$ cat config.mk
export PLATFORM = asap7
export DESIGN_NAME = ast_string_collector
export DESIGN_NICKNAME = d
export VERILOG_FILES = /design/src/rtl/bloom_strings_pkg.sv /design/src/rtl/ast_beat_unpack.sv /design/src/rtl/ast_string_collector.sv
export SDC_FILE = /design/constraint.sdc
export NUM_CORES = 1
export LEC_CHECK = 0
export ABC_AREA = 1
export BUFFER_PORTS_ARGS = -buffer_cell BUFx2_ASAP7_75t_R
export CORE_UTILIZATION = 35
export CORNER = TC
export DETAILED_ROUTE_END_ITERATION = 8
export SLEW_MARGIN = 20
export SYNTH_ARGS = -nofsm -noshare
export SYNTH_HDL_FRONTEND = slang
export SYNTH_HIERARCHICAL = 1
export SYNTH_MINIMUM_KEEP_SIZE = 0
export SYNTH_SLANG_ARGS = --single-unit
$ cat constraint.sdc
# times in ps, capacitances in fF
create_clock -name clk_i -period 440 [get_ports clk_i]
set_input_delay 0 -clock clk_i [delete_from_list [all_inputs] [get_ports clk_i]]
set_output_delay 0 -clock clk_i [all_outputs]
set_load 2 [all_outputs]
$ cat src/rtl/bloom_strings_pkg.sv
// Shared types and helpers for the Bloom-filter string path.
// Holds the collector FSM state type, the length-width helper and the
// upper bound on the collected string size.
package bloom_strings_pkg;

   // Largest string the collector buffer is ever built for
   localparam int MAX_STR_BOUND = 32;

   typedef enum logic [1:0] {
      ST_IDLE    = 2'd0,
      ST_COLLECT = 2'd1,
      ST_DROP    = 2'd2,
      ST_OUTPUT  = 2'd3
   } collector_state_t;

   // Bits needed to hold a length in 0..max_len
   function automatic int len_w(input int max_len);
      return $clog2(max_len + 1);
   endfunction

endpackage

$ cat src/rtl/ast_beat_unpack.sv
// Combinational AST beat unpacker.
// Reorders the symbols of one beat into stream order (stream byte 0 in the
// low byte lane) and reports how many bytes of the beat are valid. Lanes
// past the valid count are forced to zero. With a single symbol per beat
// the empty field carries no information and is ignored.
module ast_beat_unpack #(
   parameter int BYTE_W  = 8,
   parameter int SYMBOLS = 1,
   parameter int ORDER   = 1,
   parameter int EMPTY_W = 1,
   parameter int CNT_W   = 1
) (
   input  logic [SYMBOLS*BYTE_W-1:0] beat_data,
   input  logic [EMPTY_W-1:0]        beat_empty,
   input  logic                      beat_eop,
   output logic [SYMBOLS*BYTE_W-1:0] stream_bytes,
   output logic [CNT_W-1:0]          byte_count
);

   // Valid byte count and stream-ordered, masked byte lanes
   always_comb begin
      stream_bytes = {(SYMBOLS*BYTE_W){1'b0}};
      if (beat_eop && (SYMBOLS > 1)) begin
         byte_count = CNT_W'(SYMBOLS) - CNT_W'(beat_empty);
      end else begin
         byte_count = CNT_W'(SYMBOLS);
      end
      for (int i = 0; i < SYMBOLS; i++) begin
         stream_bytes[i*BYTE_W +: BYTE_W] =
            (CNT_W'(i) >= byte_count) ? {BYTE_W{1'b0}} :
            (ORDER != 0)              ? beat_data[(SYMBOLS-1-i)*BYTE_W +: BYTE_W] :
                                        beat_data[i*BYTE_W +: BYTE_W];
      end
   end

endmodule

$ cat src/rtl/ast_string_collector.sv
// Avalon-ST string collector.
// Reassembles each AST packet into a parallel byte vector (byte 0 first,
// unused bytes zero) plus length, and hands it downstream with a
// valid/ready handshake. Packets shorter than MIN_STR_SIZE or longer than
// MAX_STR_SIZE are discarded.
// Optional build macro STR_COLLECTOR_DROP_CNT_EN adds drop_cnt_o, a
// saturating count of discarded packets (short, long, or cut off by a new sop).
module ast_string_collector
   import bloom_strings_pkg::*;
#(
   parameter int BYTE_W           = 8,
   parameter int MIN_STR_SIZE     = 6,
   parameter int MAX_STR_SIZE     = 20,
   parameter int AST_SINK_SYMBOLS = 1,
   parameter int AST_SINK_ORDER   = 1,
   parameter int AST_SINK_EMPTY_W = (AST_SINK_SYMBOLS == 1) ? 1 : $clog2(AST_SINK_SYMBOLS),
   parameter int LEN_W            = len_w(MAX_STR_SIZE)
) (
   input  logic                               clk_i,
   input  logic                               arst_n_i,
   input  logic [AST_SINK_SYMBOLS*BYTE_W-1:0] ast_sink_data_i,
   output logic                               ast_sink_ready_o,
   input  logic                               ast_sink_valid_i,
   input  logic [AST_SINK_EMPTY_W-1:0]        ast_sink_empty_i,
   input  logic                               ast_sink_startofpacket_i,
   input  logic                               ast_sink_endofpacket_i,
   output logic [MAX_STR_SIZE*BYTE_W-1:0]     str_data_o,
   output logic [LEN_W-1:0]                   str_len_o,
   output logic                               str_valid_o,
   input  logic                               str_ready_i
`ifdef STR_COLLECTOR_DROP_CNT_EN
   ,
   output logic [15:0]                        drop_cnt_o
`endif
);

   localparam int K_W   = $clog2(AST_SINK_SYMBOLS + 1);
   localparam int SUM_W = $clog2(MAX_STR_SIZE + AST_SINK_SYMBOLS + 1);

   if (MAX_STR_SIZE > MAX_STR_BOUND) begin : g_max_size_check
      $error("MAX_STR_SIZE exceeds MAX_STR_BOUND");
   end

   collector_state_t                   state_r, state_next;
   logic [LEN_W-1:0]                   cnt_r, cnt_next;
   logic [MAX_STR_SIZE*BYTE_W-1:0]     buf_r, buf_next;
   logic                               valid_r, valid_next;
   logic                               ready_r;
   logic [AST_SINK_SYMBOLS*BYTE_W-1:0] beat_bytes;
   logic [K_W-1:0]                     beat_k;
   logic                               accept, sop, eop, takes_beat;
   logic [SUM_W-1:0]                   base_cnt, sum_cnt;

   ast_beat_unpack #(
      .BYTE_W  (BYTE_W),
      .SYMBOLS (AST_SINK_SYMBOLS),
      .ORDER   (AST_SINK_ORDER),
      .EMPTY_W (AST_SINK_EMPTY_W),
      .CNT_W   (K_W)
   ) u_unpack (
      .beat_data    (ast_sink_data_i),
      .beat_empty   (ast_sink_empty_i),
      .beat_eop     (ast_sink_endofpacket_i),
      .stream_bytes (beat_bytes),
      .byte_count   (beat_k)
   );

   assign sop        = ast_sink_startofpacket_i;
   assign eop        = ast_sink_endofpacket_i;
   assign accept     = ast_sink_valid_i && ready_r;
   // A beat carries string bytes when it opens a packet or continues one
   assign takes_beat = accept && (sop || (state_r == ST_COLLECT));
   // A sop beat always restarts at offset 0, discarding any partial string
   assign base_cnt   = sop ? {SUM_W{1'b0}} : SUM_W'(cnt_r);
   assign sum_cnt    = base_cnt + SUM_W'(beat_k);

   // Next-state, fill count, buffer and output-valid decode
   always_comb begin
      state_next = state_r;
      cnt_next   = cnt_r;
      buf_next   = buf_r;
      valid_next = valid_r;
      case (state_r)
         ST_IDLE, ST_COLLECT, ST_DROP: begin
            if (takes_beat) begin
               if (sum_cnt > SUM_W'(MAX_STR_SIZE)) begin
                  // Too long: swallow the rest of the packet
                  state_next = eop ? ST_IDLE : ST_DROP;
                  cnt_next   = {LEN_W{1'b0}};
                  buf_next   = {(MAX_STR_SIZE*BYTE_W){1'b0}};
               end else begin
                  buf_next = sop ? {(MAX_STR_SIZE*BYTE_W){1'b0}} : buf_r;
                  for (int j = 0; j < MAX_STR_SIZE; j++) begin
                     for (int i = 0; i < AST_SINK_SYMBOLS; i++) begin
                        buf_next[j*BYTE_W +: BYTE_W] =
                           ((K_W'(i) < beat_k) && ((base_cnt + SUM_W'(i)) == SUM_W'(j))) ?
                           beat_bytes[i*BYTE_W +: BYTE_W] : buf_next[j*BYTE_W +: BYTE_W];
                     end
                  end
                  cnt_next = LEN_W'(sum_cnt);
                  if (!eop) begin
                     state_next = ST_COLLECT;
                  end else if (sum_cnt < SUM_W'(MIN_STR_SIZE)) begin
                     state_next = ST_IDLE;
                     cnt_next   = {LEN_W{1'b0}};
                     buf_next   = {(MAX_STR_SIZE*BYTE_W){1'b0}};
                  end else begin
                     state_next = ST_OUTPUT;
                     valid_next = 1'b1;
                  end
               end
            end else if (accept && eop && (state_r == ST_DROP)) begin
               state_next = ST_IDLE;
            end else begin
               state_next = state_r;
            end
         end
         ST_OUTPUT: begin
            if (str_ready_i) begin
               state_next = ST_IDLE;
               valid_next = 1'b0;
               cnt_next   = {LEN_W{1'b0}};
               buf_next   = {(MAX_STR_SIZE*BYTE_W){1'b0}};
            end else begin
               state_next = ST_OUTPUT;
            end
         end
         default: begin
            state_next = ST_IDLE;
            valid_next = 1'b0;
            cnt_next   = {LEN_W{1'b0}};
            buf_next   = {(MAX_STR_SIZE*BYTE_W){1'b0}};
         end
      endcase
   end

   // State, buffer and registered handshake outputs
   always_ff @(posedge clk_i or negedge arst_n_i) begin
      if (!arst_n_i) begin
         state_r <= ST_IDLE;
         cnt_r   <= {LEN_W{1'b0}};
         buf_r   <= {(MAX_STR_SIZE*BYTE_W){1'b0}};
         valid_r <= 1'b0;
         ready_r <= 1'b0;
      end else begin
         state_r <= state_next;
         cnt_r   <= cnt_next;
         buf_r   <= buf_next;
         valid_r <= valid_next;
         ready_r <= (state_next != ST_OUTPUT);
      end
   end

   assign ast_sink_ready_o = ready_r;
   assign str_data_o       = buf_r;
   assign str_len_o        = cnt_r;
   assign str_valid_o      = valid_r;

`ifdef STR_COLLECTOR_DROP_CNT_EN
   logic        restart_drop, length_drop;
   logic [15:0] drop_cnt_r;
   logic [16:0] drop_sum;

   // A sop during COLLECT and a failed length check can coincide in one beat
   assign restart_drop = accept && sop && (state_r == ST_COLLECT);
   assign length_drop  = takes_beat && ((sum_cnt > SUM_W'(MAX_STR_SIZE)) ||
                                        (eop && (sum_cnt < SUM_W'(MIN_STR_SIZE))));
   assign drop_sum     = {1'b0, drop_cnt_r} + 17'(restart_drop) + 17'(length_drop);

   // Saturating discarded-packet counter
   always_ff @(posedge clk_i or negedge arst_n_i) begin
      if (!arst_n_i) begin
         drop_cnt_r <= 16'h0000;
      end else begin
         drop_cnt_r <= drop_sum[16] ? 16'hFFFF : drop_sum[15:0];
      end
   end

   assign drop_cnt_o = drop_cnt_r;
`endif

endmodule

* Word level (Yosys, flattened, before mapping)
Cells that the tools add are included.
** Word-level totals
- Bits in latches :: 0
- Memory bits (writable) :: 0
- Output and inout port bits :: 167
- Input port bits :: 15
- Logic and storage cells :: 94
- Bits in registers :: 169
- Memories :: 0
- ROM bits :: 0
** Operators by class
- Multipliers :: 0
- Add/subtract/negate cells :: 1
- $lt $le $gt $ge :: 2
- Mux-type cells :: 48
- Bitwise logic cells :: 0
- Shift operators :: 0
- Equality and inequality tests :: 28
- Reductions and logical operators :: 10
- Div/mod/pow operators :: 0
** Operator list (count)
- $mux 160 :: 6
- $pmux 160 s2 :: 1
- $mux 8 :: 20
- $eq 5x4->1 const B :: 8
- $mux 5 :: 6
- $eq 5x3->1 const B :: 4
- $eq 5x5->1 const B :: 4
- $mux 2 :: 7
- $ne 2x2->1 const B :: 6
- $eq 5x2->1 const B :: 2
- $pmux 5 s2 :: 1
- $add 5x1->5 const B :: 1
- $eq 5x1->1 const B :: 1
- $gt 5x5->1 const B :: 1
- $logic_not 5->1 :: 1
- $lt 5x3->1 const B :: 1
- $mux 1 :: 5
- $reduce_and 5->1 :: 1
- $eq 2x2->1 const B :: 2
- $logic_and 1x1->1 :: 4
- $pmux 2 s2 :: 1
- $reduce_or 3->1 :: 1
- $eq 2x1->1 const B :: 1
- $logic_not 2->1 :: 1
- other kinds (3) :: 3

* Longest topological paths before layout
Gate-level depths: netlist of the first run.
- Word-level depth :: 9
- Mapped depth :: 13
- Gate-level depth less buffers :: 10

* Hierarchy
Netlist of the first run, hierarchy kept.
** By module, submodules not included
- ast_string_collector :: seq. area each 64.065 µm², area each 169.872 µm², cells each 1353, instances 1
- ast_beat_unpack :: seq. area each 0.000 µm², area each 0.700 µm², cells each 10, instances 1

* Worst setup path after synthesis of the first run
OpenSTA, ideal clock, no wires.
- Path kind :: reg2reg
- Start :: register state_r[1]
- End :: register buf_r[30] (netlist: str_data_o[30])
- Cell stages (with the launch flop) :: 11
- Library setup time :: 25.2 ps
- Path buffers :: 4
- Slack :: 115.2 ps
- Arrival :: 299.6 ps
- Required time :: 414.8 ps
- Clock period less this slack :: 324.8 ps
- Cells stage by stage :: DFFASRHQNx1 > NOR2x1 > INVx1 > NOR2x1 > AO21x1 > BUFx3 > BUFx3 > BUFx3 > BUFx2 > NAND2x1 > OAI21x1
** Between the ends
- Longest elaborated chain between the ends :: 5
- Elaborated cells on any way between the ends :: 11
- Classes of those cells :: eq/ne: 5; mux: 1; reduce/logical: 5
** RTL lines
- start: declaration :: line ast_string_collector.sv:44 : collector_state_t state_r, state_next;
- start signal: assignment :: line ast_string_collector.sv:146 : state_r <= state_next;
- $eq 2x1->1 :: line ast_string_collector.sv:72, ast_string_collector.sv:83
- $logic_or 1x1->1 :: line ast_string_collector.sv:72 : assign takes_beat = accept && (sop || (state_r == ST_COLLECT));
- $logic_and 1x1->1 :: line ast_string_collector.sv:72
- $ne 2x2->1 (no line)
- $reduce_and 2->1 (no line)
- end signal: assignment :: line ast_string_collector.sv:142 : buf_r <= {(MAX_STR_SIZE*BYTE_W){1'b0}};
- end signal: assignment :: line ast_string_collector.sv:148 : buf_r <= buf_next;
- end: declaration :: line ast_string_collector.sv:46 : logic [MAX_STR_SIZE*BYTE_W-1:0] buf_r, buf_next;
Parallel ways exist; a longest one is shown, timed or not.
A chain may end at the register's enable or synchronous reset.

* Worst setup path after layout of the first run
- Start :: register cnt_r[1] (netlist: str_len_o[1])
- End :: register buf_r[15] (netlist: str_data_o[15])
** Between the ends
- Longest elaborated chain between the ends :: 8
- Elaborated cells on any way between the ends :: 11
- Classes of those cells :: add/sub: 1; order compare: 2; eq/ne: 1; mux: 7
** RTL lines
- start: declaration :: line ast_string_collector.sv:45 : logic [LEN_W-1:0] cnt_r, cnt_next;
- start signal: assignment :: line ast_string_collector.sv:141 : cnt_r <= {LEN_W{1'b0}};
- start signal: assignment :: line ast_string_collector.sv:147 : cnt_r <= cnt_next;
- $mux 5 (*) :: line ast_string_collector.sv:74 : assign base_cnt = sop ? {SUM_W{1'b0}} : SUM_W'(cnt_r);
- $add 5x1->5 / $eq 5x1->1 (equally long branches) :: line ast_string_collector.sv:75, ast_string_collector.sv:96
- $lt 5x3->1 / $mux 8 (equally long branches) :: line ast_string_collector.sv:103, ast_string_collector.sv:96
- $mux 160 :: line ast_string_collector.sv:103 : end else if (sum_cnt < SUM_W'(MIN_STR_SIZE)) begin
- $mux 160 :: line ast_string_collector.sv:101 : if (!eop) begin
- $mux 160 (*) :: line ast_string_collector.sv:86 : if (sum_cnt > SUM_W'(MAX_STR_SIZE)) begin
- $mux 160 (*) :: line ast_string_collector.sv:85 : if (takes_beat) begin
- $pmux 160 s2 (*) :: line ast_string_collector.sv:83 : case (state_r)
Mark *: on every way between the ends. The rest lies on a longest branch, timed or not. The select of a mux whose other input is x is not followed.

==> flow_summary.html, run 1 <==
<table>
<tr><th>Metric</th><th>Value</th></tr>
<tr><th colspan="2">Clock tree</th></tr>
<tr><td>Clock slew at reported path FFs</td><td>~15 ps</td></tr>
<tr><td>Number of clock buffers inserted by TritonCTS</td><td>17</td></tr>
<tr><td>Clock tree from TritonCTS</td><td>built</td></tr>
<tr><td>Clock tree root driver cell</td><td>BUFx8_ASAP7_75t_R</td></tr>
<tr><td>Clock Latency Late Sink</td><td>about 84 ps</td></tr>
<tr><td>H-tree levels</td><td>4</td></tr>
<tr><td>Sink count of the clock tree</td><td>169</td></tr>
<tr><td>Buffer depth of the longest clock path</td><td>2</td></tr>
<tr><th colspan="2">Synth</th></tr>
<tr><td>Most used standard cells in the synthesized netlist</td><td>NAND2x1_ASAP7_75t_R, AO21x1_ASAP7_75t_R, INVx1_ASAP7_75t_R</td></tr>
<tr><td>Number of library cell types mapped by synthesis</td><td>29</td></tr>
<tr><td>Synthesized cell area</td><td>170.6 um^2</td></tr>
<tr><td>Proportion of synthesized chip area in sequential cells</td><td>0.3756</td></tr>
<tr><td>Syn Inst Count</td><td>1,363</td></tr>
<tr><td>Leading area contributor after synthesis</td><td>DFFASRHQNx1_ASAP7_75t_R</td></tr>
<tr><td>Syn Area/Cell</td><td>~0.13 um^2</td></tr>
<tr><td>Main area contributors after synthesis</td><td>DFFASRHQNx1_ASAP7_75t_R, NAND2x1_ASAP7_75t_R, AO21x1_ASAP7_75t_R, OAI21x1_ASAP7_75t_R, INVx1_ASAP7_75t_R</td></tr>
<tr><td>Most common cell in the synthesized netlist</td><td>NAND2x1_ASAP7_75t_R</td></tr>
<tr><td>Yosys warnings</td><td>33</td></tr>
<tr><td>Fraction of registers with async set or reset after synthesis</td><td>1.000</td></tr>
<tr><td>Main flop type after synthesis</td><td>DFFASRHQNx1_ASAP7_75t_R</td></tr>
<tr><td>Fraction of post-synthesis cell area in the top cell type by area</td><td>0.3756</td></tr>
<tr><td>Flip-flop and latch count after synthesis</td><td>approximately 170</td></tr>
<tr><th colspan="2">STA</th></tr>
<tr><td>Timing-limited maximum frequency</td><td>between 2000 and 3000 MHz</td></tr>
<tr><td>Final Max Tran Viols</td><td>0</td></tr>
<tr><td>Final hold viol count</td><td>0</td></tr>
<tr><td>Unrepaired setup endpoints after global routing</td><td>no</td></tr>
<tr><td>Actual transition at the worst max-transition pin</td><td>between 200 and 250 ps</td></tr>
<tr><td>Tcrit/Tclk final</td><td>0.8984</td></tr>
<tr><td>Max-slew headroom at the worst pin</td><td>0.3249</td></tr>
<tr><td>Worst clock skew</td><td>roughly 8.4 ps</td></tr>
<tr><td>Final-layout setup total negative slack</td><td>0 ps</td></tr>
<tr><td>Final worst setup slack</td><td>between 40 and 50 ps</td></tr>
<tr><td>Clock period minus worst slack</td><td>just under 400 ps</td></tr>
<tr><td>Count of final setup violators</td><td>0</td></tr>
<tr><th colspan="2">Critical path</th></tr>
<tr><td>Setup Crit Path Kind</td><td>reg2reg</td></tr>
<tr><td>CP Buf/Inv Count</td><td>3</td></tr>
<tr><td>List of cells traversed by the critical path</td><td>NOR2x1 -&gt; NAND3x1 -&gt; NOR2x1 -&gt; NOR2x1 -&gt; NOR2x1 -&gt; NAND3x1 -&gt; BUFx2 -&gt; NAND2x1 -&gt; BUFx6f -&gt; BUFx6f -&gt; OAI21x1</td></tr>
<tr><td>Library cell appearing most often on the critical path</td><td>NOR2x1_ASAP7_75t_R</td></tr>
<tr><td>WP data arrival</td><td>approximately 450 ps</td></tr>
<tr><td>Nature of the critical path endpoint</td><td>flip-flop</td></tr>
<tr><td>Crit path launch type</td><td>flip-flop</td></tr>
<tr><td>CP Data Required Time</td><td>roughly 500 ps</td></tr>
<tr><td>Maximum fanout count along the critical path</td><td>21</td></tr>
<tr><td>Worst r2r path cells</td><td>11</td></tr>
<tr><td>Delay-heaviest family, CP</td><td>simple AND/OR/NAND/NOR gates</td></tr>
<tr><td>Instance count on the critical path</td><td>11</td></tr>
<tr><td>Highest cell delay on the worst timing path</td><td>approximately 89 ps</td></tr>
<tr><td>Cell type of the slowest stage on the worst timing path</td><td>DFFASRHQNx1_ASAP7_75t_R</td></tr>
<tr><th colspan="2">Die</th></tr>
<tr><td>Die area</td><td>approximately 580 um^2</td></tr>
<tr><td>Starting utilization of the core area</td><td>0.3540</td></tr>
<tr><td>Width of the chip</td><td>24.08 um</td></tr>
<tr><td>Floorplan die height</td><td>between 20 and 25 um</td></tr>
<tr><td>Number of primary I/O pins</td><td>roughly 180</td></tr>
<tr><td>Core Rows</td><td>81</td></tr>
<tr><td>Core area</td><td>approximately 480 um^2</td></tr>
<tr><th colspan="2">Power</th></tr>
<tr><td>P_leak</td><td>166.6 nW</td></tr>
<tr><td>Worst vdd rail ir drop</td><td>between 4 and 5 mV</td></tr>
<tr><td>Total power after layout</td><td>~990 uW</td></tr>
<tr><td>Ratio of total power to cell area</td><td>between 4000 and 5000 mW/mm^2</td></tr>
<tr><th colspan="2">Finish</th></tr>
<tr><td>Post-synthesis to final-layout area growth</td><td>18.04%</td></tr>
<tr><td>Final core area utilization</td><td>0.4179</td></tr>
<tr><td>Net count, final</td><td>roughly 1,700</td></tr>
<tr><td>Final cell area excluding filler cells</td><td>201.4 um^2</td></tr>
<tr><td>Fraction of final layout cells sized beyond drive strength 1</td><td>0.1922</td></tr>
<tr><td>Antenna Diode Count</td><td>0</td></tr>
<tr><th colspan="2">Placement</th></tr>
<tr><td>Worst slack at placement</td><td>68.68 ps</td></tr>
<tr><td>Post-detailed-placement cell area</td><td>roughly 190 um^2</td></tr>
<tr><td>Detailed-placement wirelength estimate</td><td>2976 um</td></tr>
<tr><td>Final estimated routing congestion in global placement</td><td>0.5579</td></tr>
<tr><td>Port Buf Inserts</td><td>between 150 and 200</td></tr>
<tr><th colspan="2">Routing</th></tr>
<tr><td>Post-route DRC violation count</td><td>0</td></tr>
<tr><td>Average via count per standard cell</td><td>7.139</td></tr>
<tr><td>Detailed router's first-iteration violation count</td><td>~300</td></tr>
<tr><td>Wire per inst</td><td>roughly 2.4 um</td></tr>
<tr><td>Total wire length after detailed routing</td><td>4533 um</td></tr>
<tr><td>Antenna violation net count after detailed routing</td><td>0</td></tr>
<tr><td>Detailed-router iteration count before antenna repair</td><td>4</td></tr>
<tr><td>Overall via count from detail_route</td><td>13,380</td></tr>
<tr><th colspan="2">Hold path</th></tr>
<tr><td>Instance count along the most critical hold path</td><td>6</td></tr>
<tr><td>Type of the most critical hold path</td><td>in2reg</td></tr>
<tr><th colspan="2">Global route</th></tr>
<tr><td>Number of global-route vias before repair</td><td>roughly 12,000</td></tr>
<tr><td>Global-route wire length before repair</td><td>6930 um</td></tr>
<tr><td>Overall global routing resource usage</td><td>0.09553</td></tr>
<tr><td>Pin count of the biggest net entering global routing</td><td>86</td></tr>
<tr><td>Global-route congestion overflow total</td><td>0</td></tr>
<tr><th colspan="2">Run status</th></tr>
<tr><td>Result of the run</td><td>finished clean</td></tr>
<tr><th colspan="2">Flow run</th></tr>
<tr><td>Max-capacitance violation count</td><td>0</td></tr>
</table>
[layer usage]
metal  vias to the layer above  track usage  wire length, um
M3                         747       0.1863             2186
M7                           -            0                0
M4                         122      0.03071              400
M2                        7619       0.2318             1848
M5                           0      0.01927               98
M1                        4891            -                -
M6                           0            0                0
[flip-flops by register name, indices dropped and copies added (netlist names)]
name	count
str_len_o	5
str_data_o	160
state_r	2
ast_sink_ready_o	1
str_valid_o	1
[tightest hold or removal path: stages]
cell and delay (ps):
BUFx2_ASAP7_75t_R 14, BUFx2_ASAP7_75t_R 18, BUFx2_ASAP7_75t_R 20, OR3x1_ASAP7_75t_R 17, NAND3x1_ASAP7_75t_R 9, OAI21x1_ASAP7_75t_R 11
[power breakdown]
| part | internal (mW) | switching (mW) | total, mW |
|---|---|---|---|
| Clock | 0.308 | 0.199 | 0.508 |
| Sequential | 0.265 | 0.00390 | 0.269 |
| Combinational | 0.0654 | 0.146 | 0.212 |
[placed cells by master, fill, tap and decap left out, drive strengths merged, types with 4 or more instances in the layout]
cell type | synthesis | routed
NAND2 | 284 | 284
BUF | 108 | 284
AO21 | 237 | 237
INV | 202 | 207
TIEHI | 2 | 170
DFFASRHQN | 169 | 169
OAI21 | 156 | 156
OR3 | 43 | 43
NAND3 | 35 | 35
OAI22 | 27 | 27
AND2 | 25 | 25
AOI21 | 24 | 24
NOR2 | 20 | 20
AND3 | 11 | 11
AO32 | 9 | 9
NOR3 | 4 | 4
[final timing paths]
check	startpoint	to	slack, ps
setup reg to reg	str_len_o[1]	str_data_o[15]	45
hold / removal	ast_sink_data_i[5]	str_data_o[149]	6
max in group asynchronous	arst_n_i	ast_sink_ready_o	354
hold reg to reg	str_data_o[121]	str_data_o[121]	58
setup / recovery	str_len_o[1]	str_data_o[15]	45
min in group asynchronous	arst_n_i	str_data_o[15]	13
[through the flow]
step / hold slack [ps] / instances
after floorplan: -21.16 / 1531
after global placement: 18.33 / 1806
after detailed placement: 17.90 / 1806
after CTS: 3.387 / 1871
after global routing: 5.639 / 1874
final: 6.222 / 1874
[cell type report]
class / count / area [um^2]
clock inverters: 5 / 0.4082
well taps: 162 / 4.724
clock buffers: 26 / 6.459
flip-flops and latches: 169 / 64.06
fillers: 2483 / 280.5
repair buffers: 258 / 21.52
multi-input cells: 882 / 87.80
inverters: 202 / 8.938
tie cells: 170 / 7.436
[kinds of logic after synthesis]
kind of cell,Yosys count,synth area share
xor+xnor,1,0.0009403
simple gates,424,0.2366
buf+inv,310,0.1092
flops,169,0.3756
other cells,2,0.0005129
compound gates,457,0.2771
[timing repair]
action                     CTS  global route
hold buffers                34             0
hold endpoints to repair   105             0
setup endpoints to repair    0             0
setup buffers                0             0
(Power assumes the default switching activity.)
==> run 2: changes to the inputs <==
--- a/config.mk
+++ b/config.mk
@@ -16,3 +16,4 @@
 export SYNTH_HIERARCHICAL = 1
 export SYNTH_MINIMUM_KEEP_SIZE = 0
 export SYNTH_SLANG_ARGS = --single-unit
+export TNS_END_PERCENT = 100
==> constraint.sdc (replaced) <==
# times in ps, capacitances in fF
create_clock -name clk_i -period 379 [get_ports clk_i]
set_input_delay 0 -clock clk_i [delete_from_list [all_inputs] [get_ports clk_i]]
set_output_delay 0 -clock clk_i [all_outputs]
set_load 2 [all_outputs]
==> run 2 against run 1 <==
Against the previous run:
- clock skew is 1.7 ps lower
- clock power is 25% higher
- flip-flop and latch count stayed put
- cell count is 0.53% higher
- non-clock buffer count is 9 higher
==> flow_summary.html, run 2 (synthesis gave the netlist of run 1 again) <==
<table>
<tr><th>Metric</th><th>Value</th></tr>
<tr><th colspan="2">Run status</th></tr>
<tr><td>Result of the run</td><td>finished clean (unchanged)</td></tr>
<tr><th colspan="2">STA</th></tr>
<tr><td>Tcrit/Tclk final</td><td>0.9635 (was 0.8984)</td></tr>
<tr><td>Clock period minus worst slack</td><td>365.2 ps (was 395.3 ps)</td></tr>
<tr><td>Final Max Tran Viols</td><td>0 (unchanged)</td></tr>
<tr><td>Final hold viol count</td><td>0 (unchanged)</td></tr>
<tr><td>Worst clock skew</td><td>6.707 ps (was 8.414 ps)</td></tr>
<tr><td>Max-slew headroom at the worst pin</td><td>0.2341 (was 0.3249)</td></tr>
<tr><td>Count of final setup violators</td><td>0 (unchanged)</td></tr>
<tr><td>Actual transition at the worst max-transition pin</td><td>245.1 ps (was 216.0 ps)</td></tr>
<tr><td>Timing-limited maximum frequency</td><td>2739 MHz (was 2530 MHz)</td></tr>
<tr><th colspan="2">Finish</th></tr>
<tr><td>Number of flip-flops in the largest register</td><td>160 (unchanged)</td></tr>
<tr><td>Final cell area excluding filler cells</td><td>202.6 um^2 (was 201.4 um^2)</td></tr>
<tr><td>Fraction of final layout cells sized beyond drive strength 1</td><td>0.1974 (was 0.1922)</td></tr>
<tr><td>Most common cell after layout, fill and taps aside</td><td>NAND2x1_ASAP7_75t_R (unchanged)</td></tr>
<tr><td>Final core area utilization</td><td>0.4205 (was 0.4179)</td></tr>
<tr><td>Antenna Diode Count</td><td>0 (unchanged)</td></tr>
<tr><td>Area taken by multi-input logic gates</td><td>87.86 um^2 (was 87.80 um^2)</td></tr>
<tr><td>Register Area</td><td>64.06 um^2 (unchanged)</td></tr>
<tr><td>Top library cells by usage in the layout, fill and taps aside</td><td>NAND2x1_ASAP7_75t_R, AO21x1_ASAP7_75t_R, BUFx2_ASAP7_75t_R (unchanged)</td></tr>
<tr><td>Post-synthesis to final-layout area growth</td><td>18.78% (was 18.04%)</td></tr>
<tr><td>Net count, final</td><td>1,724 (was 1,715)</td></tr>
<tr><td>Number of fill cells in the layout</td><td>2,513 (was 2,483)</td></tr>
<tr><th colspan="2">Global route</th></tr>
<tr><td>Pin count of the biggest net entering global routing</td><td>73 (was 86)</td></tr>
<tr><td>Global-route congestion overflow total</td><td>0 (unchanged)</td></tr>
<tr><td>Overall global routing resource usage</td><td>0.09634 (was 0.09553)</td></tr>
<tr><td>Global-route wire length before repair</td><td>6946 um (was 6930 um)</td></tr>
<tr><td>Number of global-route vias before repair</td><td>11,980 (was 12,010)</td></tr>
<tr><th colspan="2">Clock tree</th></tr>
<tr><td>Clock tree from TritonCTS</td><td>built (unchanged)</td></tr>
<tr><td>Buffer depth of the longest clock path</td><td>2 (unchanged)</td></tr>
<tr><td>Clock slew at reported path FFs</td><td>14 ps (was 15 ps)</td></tr>
<tr><td>Sink count of the clock tree</td><td>169 (unchanged)</td></tr>
<tr><td>Clock Latency Late Sink</td><td>82 ps (was 84 ps)</td></tr>
<tr><td>Clock tree root driver cell</td><td>BUFx8_ASAP7_75t_R (unchanged)</td></tr>
<tr><td>Number of clock buffers inserted by TritonCTS</td><td>17 (unchanged)</td></tr>
<tr><td>H-tree levels</td><td>4 (unchanged)</td></tr>
<tr><th colspan="2">Routing</th></tr>
<tr><td>Antenna violation net count after detailed routing</td><td>0 (unchanged)</td></tr>
<tr><td>Overall via count from detail_route</td><td>13,250 (was 13,380)</td></tr>
<tr><td>Average via count per standard cell</td><td>7.032 (was 7.139)</td></tr>
<tr><td>Wire per inst</td><td>2.428 um (was 2.419 um)</td></tr>
<tr><td>Detailed-router iteration count before antenna repair</td><td>4 (unchanged)</td></tr>
<tr><td>Total wire length after detailed routing</td><td>4574 um (was 4533 um)</td></tr>
<tr><td>Detailed router's first-iteration violation count</td><td>390 (was 299)</td></tr>
<tr><td>Post-route DRC violation count</td><td>0 (unchanged)</td></tr>
<tr><th colspan="2">Flow run</th></tr>
<tr><td>Max-capacitance violation count</td><td>0 (unchanged)</td></tr>
<tr><th colspan="2">Critical path</th></tr>
<tr><td>Reg-to-reg slack, setup</td><td>14 ps (was 45 ps)</td></tr>
<tr><td>FF-to-FF End</td><td>state_r[0] (was str_data_o[15])</td></tr>
<tr><td>Worst r2r path cells</td><td>12 (was 11)</td></tr>
<tr><td>WP data arrival</td><td>425 ps (was 454 ps)</td></tr>
<tr><td>Nature of the critical path endpoint</td><td>flip-flop (unchanged)</td></tr>
<tr><td>Critical Path End</td><td>state_r[0] (was str_data_o[15])</td></tr>
<tr><td>CP Data Required Time</td><td>439 ps (was 499 ps)</td></tr>
<tr><td>CP startpoint</td><td>str_len_o[0] (was str_len_o[1])</td></tr>
<tr><td>Crit path launch type</td><td>flip-flop (unchanged)</td></tr>
<tr><td>Start of the worst register-to-register path</td><td>str_len_o[0] (was str_len_o[1])</td></tr>
<tr><td>Setup Crit Path Kind</td><td>reg2reg (unchanged)</td></tr>
<tr><td>Maximum fanout count along the critical path</td><td>9 (was 21)</td></tr>
<tr><th colspan="2">Power</th></tr>
<tr><td>P_leak</td><td>169.3 nW (was 166.6 nW)</td></tr>
<tr><td>Worst vdd rail ir drop</td><td>4.194 mV (was 4.646 mV)</td></tr>
<tr><td>Ratio of total power to cell area</td><td>5900 mW/mm^2 (was 4908 mW/mm^2)</td></tr>
<tr><th colspan="2">Hold path</th></tr>
<tr><td>Instance count along the most critical hold path</td><td>6 (unchanged)</td></tr>
<tr><td>Type of the most critical hold path</td><td>in2reg (unchanged)</td></tr>
<tr><th colspan="2">Die</th></tr>
<tr><td>Width of the chip</td><td>24.08 um (unchanged)</td></tr>
<tr><td>Die area</td><td>579.6 um^2 (unchanged)</td></tr>
<tr><td>Number of primary I/O pins</td><td>182 (unchanged)</td></tr>
<tr><td>Core area</td><td>481.8 um^2 (unchanged)</td></tr>
<tr><td>Starting utilization of the core area</td><td>0.3540 (unchanged)</td></tr>
<tr><td>Floorplan die height</td><td>24.08 um (unchanged)</td></tr>
<tr><td>Core Rows</td><td>81 (unchanged)</td></tr>
<tr><th colspan="2">Placement</th></tr>
<tr><td>Final estimated routing congestion in global placement</td><td>0.5659 (was 0.5579)</td></tr>
<tr><td>Port Buf Inserts</td><td>180 (unchanged)</td></tr>
<tr><td>Detailed-placement wirelength estimate</td><td>3013 um (was 2976 um)</td></tr>
<tr><td>Post-detailed-placement cell area</td><td>191.7 um^2 (was 190.8 um^2)</td></tr>
</table>
## run 2: cell count changes in the layout (fill, tap and decap cells not counted), moves of 2 or more
| cell | change |
|---|---|
| BUFx10_ASAP7_75t_R | +3 |
| BUFx16f_ASAP7_75t_R | -2 |
| BUFx2_ASAP7_75t_R | -2 |
| BUFx3_ASAP7_75t_R | +8 |
| BUFx6f_ASAP7_75t_R | +5 |
| INVx3_ASAP7_75t_R | -3 |
## run 2: worst min path at each step
stage	slack [ps]	start	endpoint
CTS	4	ast_sink_data_i[0]	str_data_o[144]
floorplan	-21	arst_n_i	ast_sink_ready_o
global placement	19	str_ready_i	str_valid_o
detailed placement	18	str_ready_i	str_valid_o
finish	10	ast_sink_data_i[0]	str_data_o[144]
global route	7	ast_sink_data_i[0]	str_data_o[144]
## run 2: layout make-up
type                       count  area share
clock buffer                  30     0.03641
tie                          170     0.03670
inverter                     202     0.04411
tap                          162     0.02332
timing repair buffer         267      0.1087
sequential                   169      0.3162
multi-input combinational    882      0.4336
clock inverter                 2   0.0008636
## run 2: metal layers
metal	vias to the layer above	global-route usage	wire length, um
M5	0	0.01879	99
M4	126	0.03257	414
M1	4910	-	-
M6	0	0	0
M7	-	0	0
M3	789	0.1913	2259
M2	7423	0.2290	1801
## run 2: stage by stage
stage	std cells	power, mW	setup WS (ps)	TNS [ps]	hold slack, ps
after floorplan	1531	0.5126	54.16	0	-21.16
after global placement	1815	0.5550	-1.940	-17.70	19.36
after detailed placement	1815	0.5560	-7.593	-119.9	17.55
after CTS	1882	1.203	7.612	0	4.367
after global routing	1884	1.235	-0.6812	-0.6812	6.750
final	1884	1.195	13.85	0	9.887
## run 2: worst max-delay path, cell delays in order (launching register included)
cell                     delay [ps]
DFFASRHQNx1_ASAP7_75t_R          73
NOR2x2_ASAP7_75t_R               27
NAND2x2_ASAP7_75t_R              25
BUFx6f_ASAP7_75t_R               23
OAI21x1_ASAP7_75t_R              11
NAND2x1_ASAP7_75t_R              20
OAI21x1_ASAP7_75t_R              21
AOI21x1_ASAP7_75t_R              17
NAND2x1_ASAP7_75t_R              17
BUFx6f_ASAP7_75t_R               24
BUFx3_ASAP7_75t_R                30
OAI21x1_ASAP7_75t_R              26
BUFx2_ASAP7_75t_R                24
## run 2: what timing repair did
item	in CTS	in global routing
endpoints found under the setup margin	21	23
endpoints found under the hold margin	90	0
pin swaps	0	1
setup buffers	2	1
hold buffers	33	0
## run 2: report_power, final
| part | leakage (nW) | switching [mW] | internal, mW |
|---|---|---|---|
| Sequential | 23.9 | 0.00447 | 0.308 |
| Combinational | 134 | 0.171 | 0.0776 |
| Clock | 11.5 | 0.229 | 0.405 |
==> run 3: changes to the inputs <==
--- a/config.mk
+++ b/config.mk
@@ -6,7 +6,7 @@
 export NUM_CORES = 1
 export LEC_CHECK = 0
 export ABC_AREA = 1
-export BUFFER_PORTS_ARGS = -buffer_cell BUFx2_ASAP7_75t_R
+export BUFFER_PORTS_ARGS = -buffer_cell BUFx3_ASAP7_75t_R
 export CORE_UTILIZATION = 35
 export CORNER = TC
 export DETAILED_ROUTE_END_ITERATION = 8
==> run 3 against run 2 <==
Against the previous run:
- first-iteration DRC count shrank 23%
- clock power shrank 3.5%
- cell count about the same
- setup slack got worse by 3.1 ps
- sequential power is essentially flat
- clock-buffer cell count shrank 10
- highest routed layer unchanged
- routed wire length is 1.3% lower
==> flow_summary.html, run 3 (synthesis gave the netlist of run 1 again) <==
<table>
<tr><th>Metric</th><th>Value</th></tr>
<tr><th colspan="2">Run status</th></tr>
<tr><td>Result of the run</td><td>finished clean (unchanged)</td></tr>
<tr><th colspan="2">Clock tree</th></tr>
<tr><td>Clock tree from TritonCTS</td><td>built (unchanged)</td></tr>
<tr><td>Buffer depth of the longest clock path</td><td>2 (unchanged)</td></tr>
<tr><td>Number of clock buffers inserted by TritonCTS</td><td>17 (unchanged)</td></tr>
<tr><td>Clock slew at reported path FFs</td><td>16 ps (was 14 ps)</td></tr>
<tr><td>H-tree levels</td><td>4 (unchanged)</td></tr>
<tr><td>Clock Latency Late Sink</td><td>84 ps (was 82 ps)</td></tr>
<tr><td>Sink count of the clock tree</td><td>169 (unchanged)</td></tr>
<tr><td>Clock tree root driver cell</td><td>BUFx8_ASAP7_75t_R (unchanged)</td></tr>
<tr><td>CTS resizes</td><td>0</td></tr>
<tr><th colspan="2">Critical path</th></tr>
<tr><td>WP data arrival</td><td>428 ps (was 425 ps)</td></tr>
<tr><td>Crit path launch type</td><td>flip-flop (unchanged)</td></tr>
<tr><td>Setup Crit Path Kind</td><td>reg2reg (unchanged)</td></tr>
<tr><td>Maximum fanout count along the critical path</td><td>16 (was 9)</td></tr>
<tr><td>Worst r2r path cells</td><td>10 (was 12)</td></tr>
<tr><td>Nature of the critical path endpoint</td><td>flip-flop (unchanged)</td></tr>
<tr><td>Start of the worst register-to-register path</td><td>str_len_o[0] (unchanged)</td></tr>
<tr><td>Reg-to-reg slack, setup</td><td>11 ps (was 14 ps)</td></tr>
<tr><td>FF-to-FF End</td><td>str_data_o[147] (was state_r[0])</td></tr>
<tr><td>CP Data Required Time</td><td>439 ps (about the same)</td></tr>
<tr><th colspan="2">Die</th></tr>
<tr><td>Die area</td><td>579.6 um^2 (unchanged)</td></tr>
<tr><td>Core Rows</td><td>81 (unchanged)</td></tr>
<tr><td>Floorplan die height</td><td>24.08 um (unchanged)</td></tr>
<tr><td>Starting utilization of the core area</td><td>0.3540 (unchanged)</td></tr>
<tr><td>Core area</td><td>481.8 um^2 (unchanged)</td></tr>
<tr><td>Number of primary I/O pins</td><td>182 (unchanged)</td></tr>
<tr><td>Width of the chip</td><td>24.08 um (unchanged)</td></tr>
<tr><th colspan="2">STA</th></tr>
<tr><td>Count of final setup violators</td><td>0 (unchanged)</td></tr>
<tr><td>Unrepaired setup endpoints after global routing</td><td>no</td></tr>
<tr><td>Final Max Tran Viols</td><td>0 (unchanged)</td></tr>
<tr><td>Timing-limited maximum frequency</td><td>2716 MHz (was 2739 MHz)</td></tr>
<tr><td>Tcrit/Tclk final</td><td>0.9716 (was 0.9635)</td></tr>
<tr><td>Hold Worst Slack</td><td>6.110 ps (was 9.887 ps)</td></tr>
<tr><td>Final hold viol count</td><td>0 (unchanged)</td></tr>
<tr><td>Actual transition at the worst max-transition pin</td><td>208.8 ps (was 245.1 ps)</td></tr>
<tr><td>Worst clock skew</td><td>7.897 ps (was 6.707 ps)</td></tr>
<tr><td>Clock period minus worst slack</td><td>368.2 ps (was 365.2 ps)</td></tr>
<tr><td>Max-slew headroom at the worst pin</td><td>0.3475 (was 0.2341)</td></tr>
<tr><th colspan="2">Hold path</th></tr>
<tr><td>Hold Path Sink</td><td>str_data_o[146] (was str_data_o[144])</td></tr>
<tr><td>Type of the most critical hold path</td><td>in2reg (unchanged)</td></tr>
<tr><td>Instance count along the most critical hold path</td><td>6 (unchanged)</td></tr>
<tr><td>Worst Min Path Start</td><td>ast_sink_data_i[2] (was ast_sink_data_i[0])</td></tr>
<tr><th colspan="2">Finish</th></tr>
<tr><td>Antenna Diode Count</td><td>0 (unchanged)</td></tr>
<tr><td>Post-synthesis to final-layout area growth</td><td>20.75% (was 18.78%)</td></tr>
<tr><td>Area taken by multi-input logic gates</td><td>87.80 um^2 (was 87.86 um^2)</td></tr>
<tr><td>Most common cell after layout, fill and taps aside</td><td>NAND2x1_ASAP7_75t_R (unchanged)</td></tr>
<tr><td>Layout Cells excl Fill</td><td>1,885 (was 1,884)</td></tr>
<tr><td>Number of fill cells in the layout</td><td>2,457 (was 2,513)</td></tr>
<tr><td>Top library cells by usage in the layout, fill and taps aside</td><td>NAND2x1_ASAP7_75t_R, AO21x1_ASAP7_75t_R, BUFx3_ASAP7_75t_R (was NAND2x1_ASAP7_75t_R, AO21x1_ASAP7_75t_R, BUFx2_ASAP7_75t_R)</td></tr>
<tr><td>Net count, final</td><td>1,725 (was 1,724)</td></tr>
<tr><td>Number of flip-flops in the largest register</td><td>160 (unchanged)</td></tr>
<tr><td>Register Area</td><td>64.06 um^2 (unchanged)</td></tr>
<tr><td>Fraction of final layout cells sized beyond drive strength 1</td><td>0.1973 (was 0.1974)</td></tr>
<tr><th colspan="2">Global route</th></tr>
<tr><td>Global-route wire length before repair</td><td>6850 um (was 6946 um)</td></tr>
<tr><td>Number of global-route vias before repair</td><td>11,880 (was 11,980)</td></tr>
<tr><td>Global-route congestion overflow total</td><td>0 (unchanged)</td></tr>
<tr><td>Pin count of the biggest net entering global routing</td><td>104 (was 73)</td></tr>
<tr><td>Overall global routing resource usage</td><td>0.09447 (was 0.09634)</td></tr>
<tr><th colspan="2">Flow run</th></tr>
<tr><td>Max-capacitance violation count</td><td>0 (unchanged)</td></tr>
<tr><th colspan="2">Routing</th></tr>
<tr><td>Detailed-router iteration count before antenna repair</td><td>4 (unchanged)</td></tr>
<tr><td>Detailed router's first-iteration violation count</td><td>301 (was 390)</td></tr>
<tr><td>Post-route DRC violation count</td><td>0 (unchanged)</td></tr>
<tr><td>Total wire length after detailed routing</td><td>4516 um (was 4574 um)</td></tr>
<tr><td>Average via count per standard cell</td><td>7.027 (was 7.032)</td></tr>
<tr><td>Wire per inst</td><td>2.396 um (was 2.428 um)</td></tr>
<tr><td>Overall via count from detail_route</td><td>13,250 (about the same)</td></tr>
<tr><td>Antenna violation net count after detailed routing</td><td>0 (unchanged)</td></tr>
<tr><th colspan="2">Power</th></tr>
<tr><td>Ratio of total power to cell area</td><td>5722 mW/mm^2 (was 5900 mW/mm^2)</td></tr>
<tr><td>Worst vdd rail ir drop</td><td>5.991 mV (was 4.194 mV)</td></tr>
<tr><td>Total power after layout</td><td>1.178 mW (was 1.195 mW)</td></tr>
<tr><td>P_leak</td><td>180.7 nW (was 169.3 nW)</td></tr>
<tr><th colspan="2">Placement</th></tr>
<tr><td>Port Buf Inserts</td><td>180 (unchanged)</td></tr>
<tr><td>Final estimated routing congestion in global placement</td><td>0.5506 (was 0.5659)</td></tr>
<tr><td>Dpl cells</td><td>1,814 (was 1,815)</td></tr>
<tr><td>Detailed-placement wirelength estimate</td><td>3004 um (was 3013 um)</td></tr>
</table>
run 3: stage by stage:
stage | TNS [ps] | cell area [um^2] | util | setup WS [ps]
4_1_cts | 0 | 205.0 | 0.4254 | 10.42
3_3_place_gp | -15.45 | 194.5 | 0.4037 | -1.513
5_1_grt | 0 | 206.0 | 0.4274 | 1.248
3_5_place_dp | -114.2 | 194.5 | 0.4037 | -8.550
6_report | 0 | 206.0 | 0.4274 | 10.78
2_1_floorplan | 0 | 177.9 | - | 54.16
run 3: area by class of cell:
cell class	count	area share
Timing Repair Buffer	268	0.1223
Tap cell	162	0.02294
Multi-Input combinational cell	882	0.4263
Tie cell	170	0.03610
Clock buffer	20	0.02860
Sequential cell	169	0.3111
Clock inverter	12	0.009274
Inverter	202	0.04340
run 3: per-layer routing:
| metal | track usage | wire length (um) | vias up |
|---|---|---|---|
| M7 | 0 | 0 | - |
| M6 | 0 | 0 | 0 |
| M5 | 0.01948 | 92 | 0 |
| M4 | 0.03091 | 361 | 113 |
| M3 | 0.1898 | 2259 | 657 |
| M2 | 0.2216 | 1803 | 7564 |
| M1 | - | - | 4912 |
run 3: how the worst max path moves through the flow:
stage	start	endpoint	slack, ps	cells past startpoint
floorplan	state_r[1]	str_data_o[30]	54	10
global placement	str_len_o[0]	str_data_o[149]	-2	10
detailed placement	str_len_o[0]	str_data_o[148]	-9	10
CTS	str_len_o[1]	str_data_o[144]	10	10
global route	str_len_o[0]	str_data_o[147]	1	10
finish	str_len_o[0]	str_data_o[147]	11	10
run 3: critical path, cell delays in order (launching register included):
cell	delay, ps
DFFASRHQNx1_ASAP7_75t_R	74
NOR2x2_ASAP7_75t_R	27
NAND2x2_ASAP7_75t_R	28
NOR2x2_ASAP7_75t_R	25
AOI21x1_ASAP7_75t_R	23
NOR2x2_ASAP7_75t_R	23
NAND3x1_ASAP7_75t_R	24
NAND2x1_ASAP7_75t_R	17
BUFx6f_ASAP7_75t_R	27
BUFx3_ASAP7_75t_R	44
OAI21x1_ASAP7_75t_R	22
run 3: report_power, final:
group / leakage (nW) / switching, mW / internal (mW) / total [mW]
logic: 146 / 0.171 / 0.0835 / 0.255
clock network: 10.9 / 0.262 / 0.349 / 0.612
registers: 23.9 / 0.00458 / 0.307 / 0.312
total: 181 / 0.438 / 0.740 / 1.18
run 3: repair_timing:
action,in CTS,in global routing
setup endpoints to repair,44,10
endpoints found under the hold margin,149,0
setup buffers,2,1
cloned,0,0
pin swaps,0,0
hold buffers,34,0
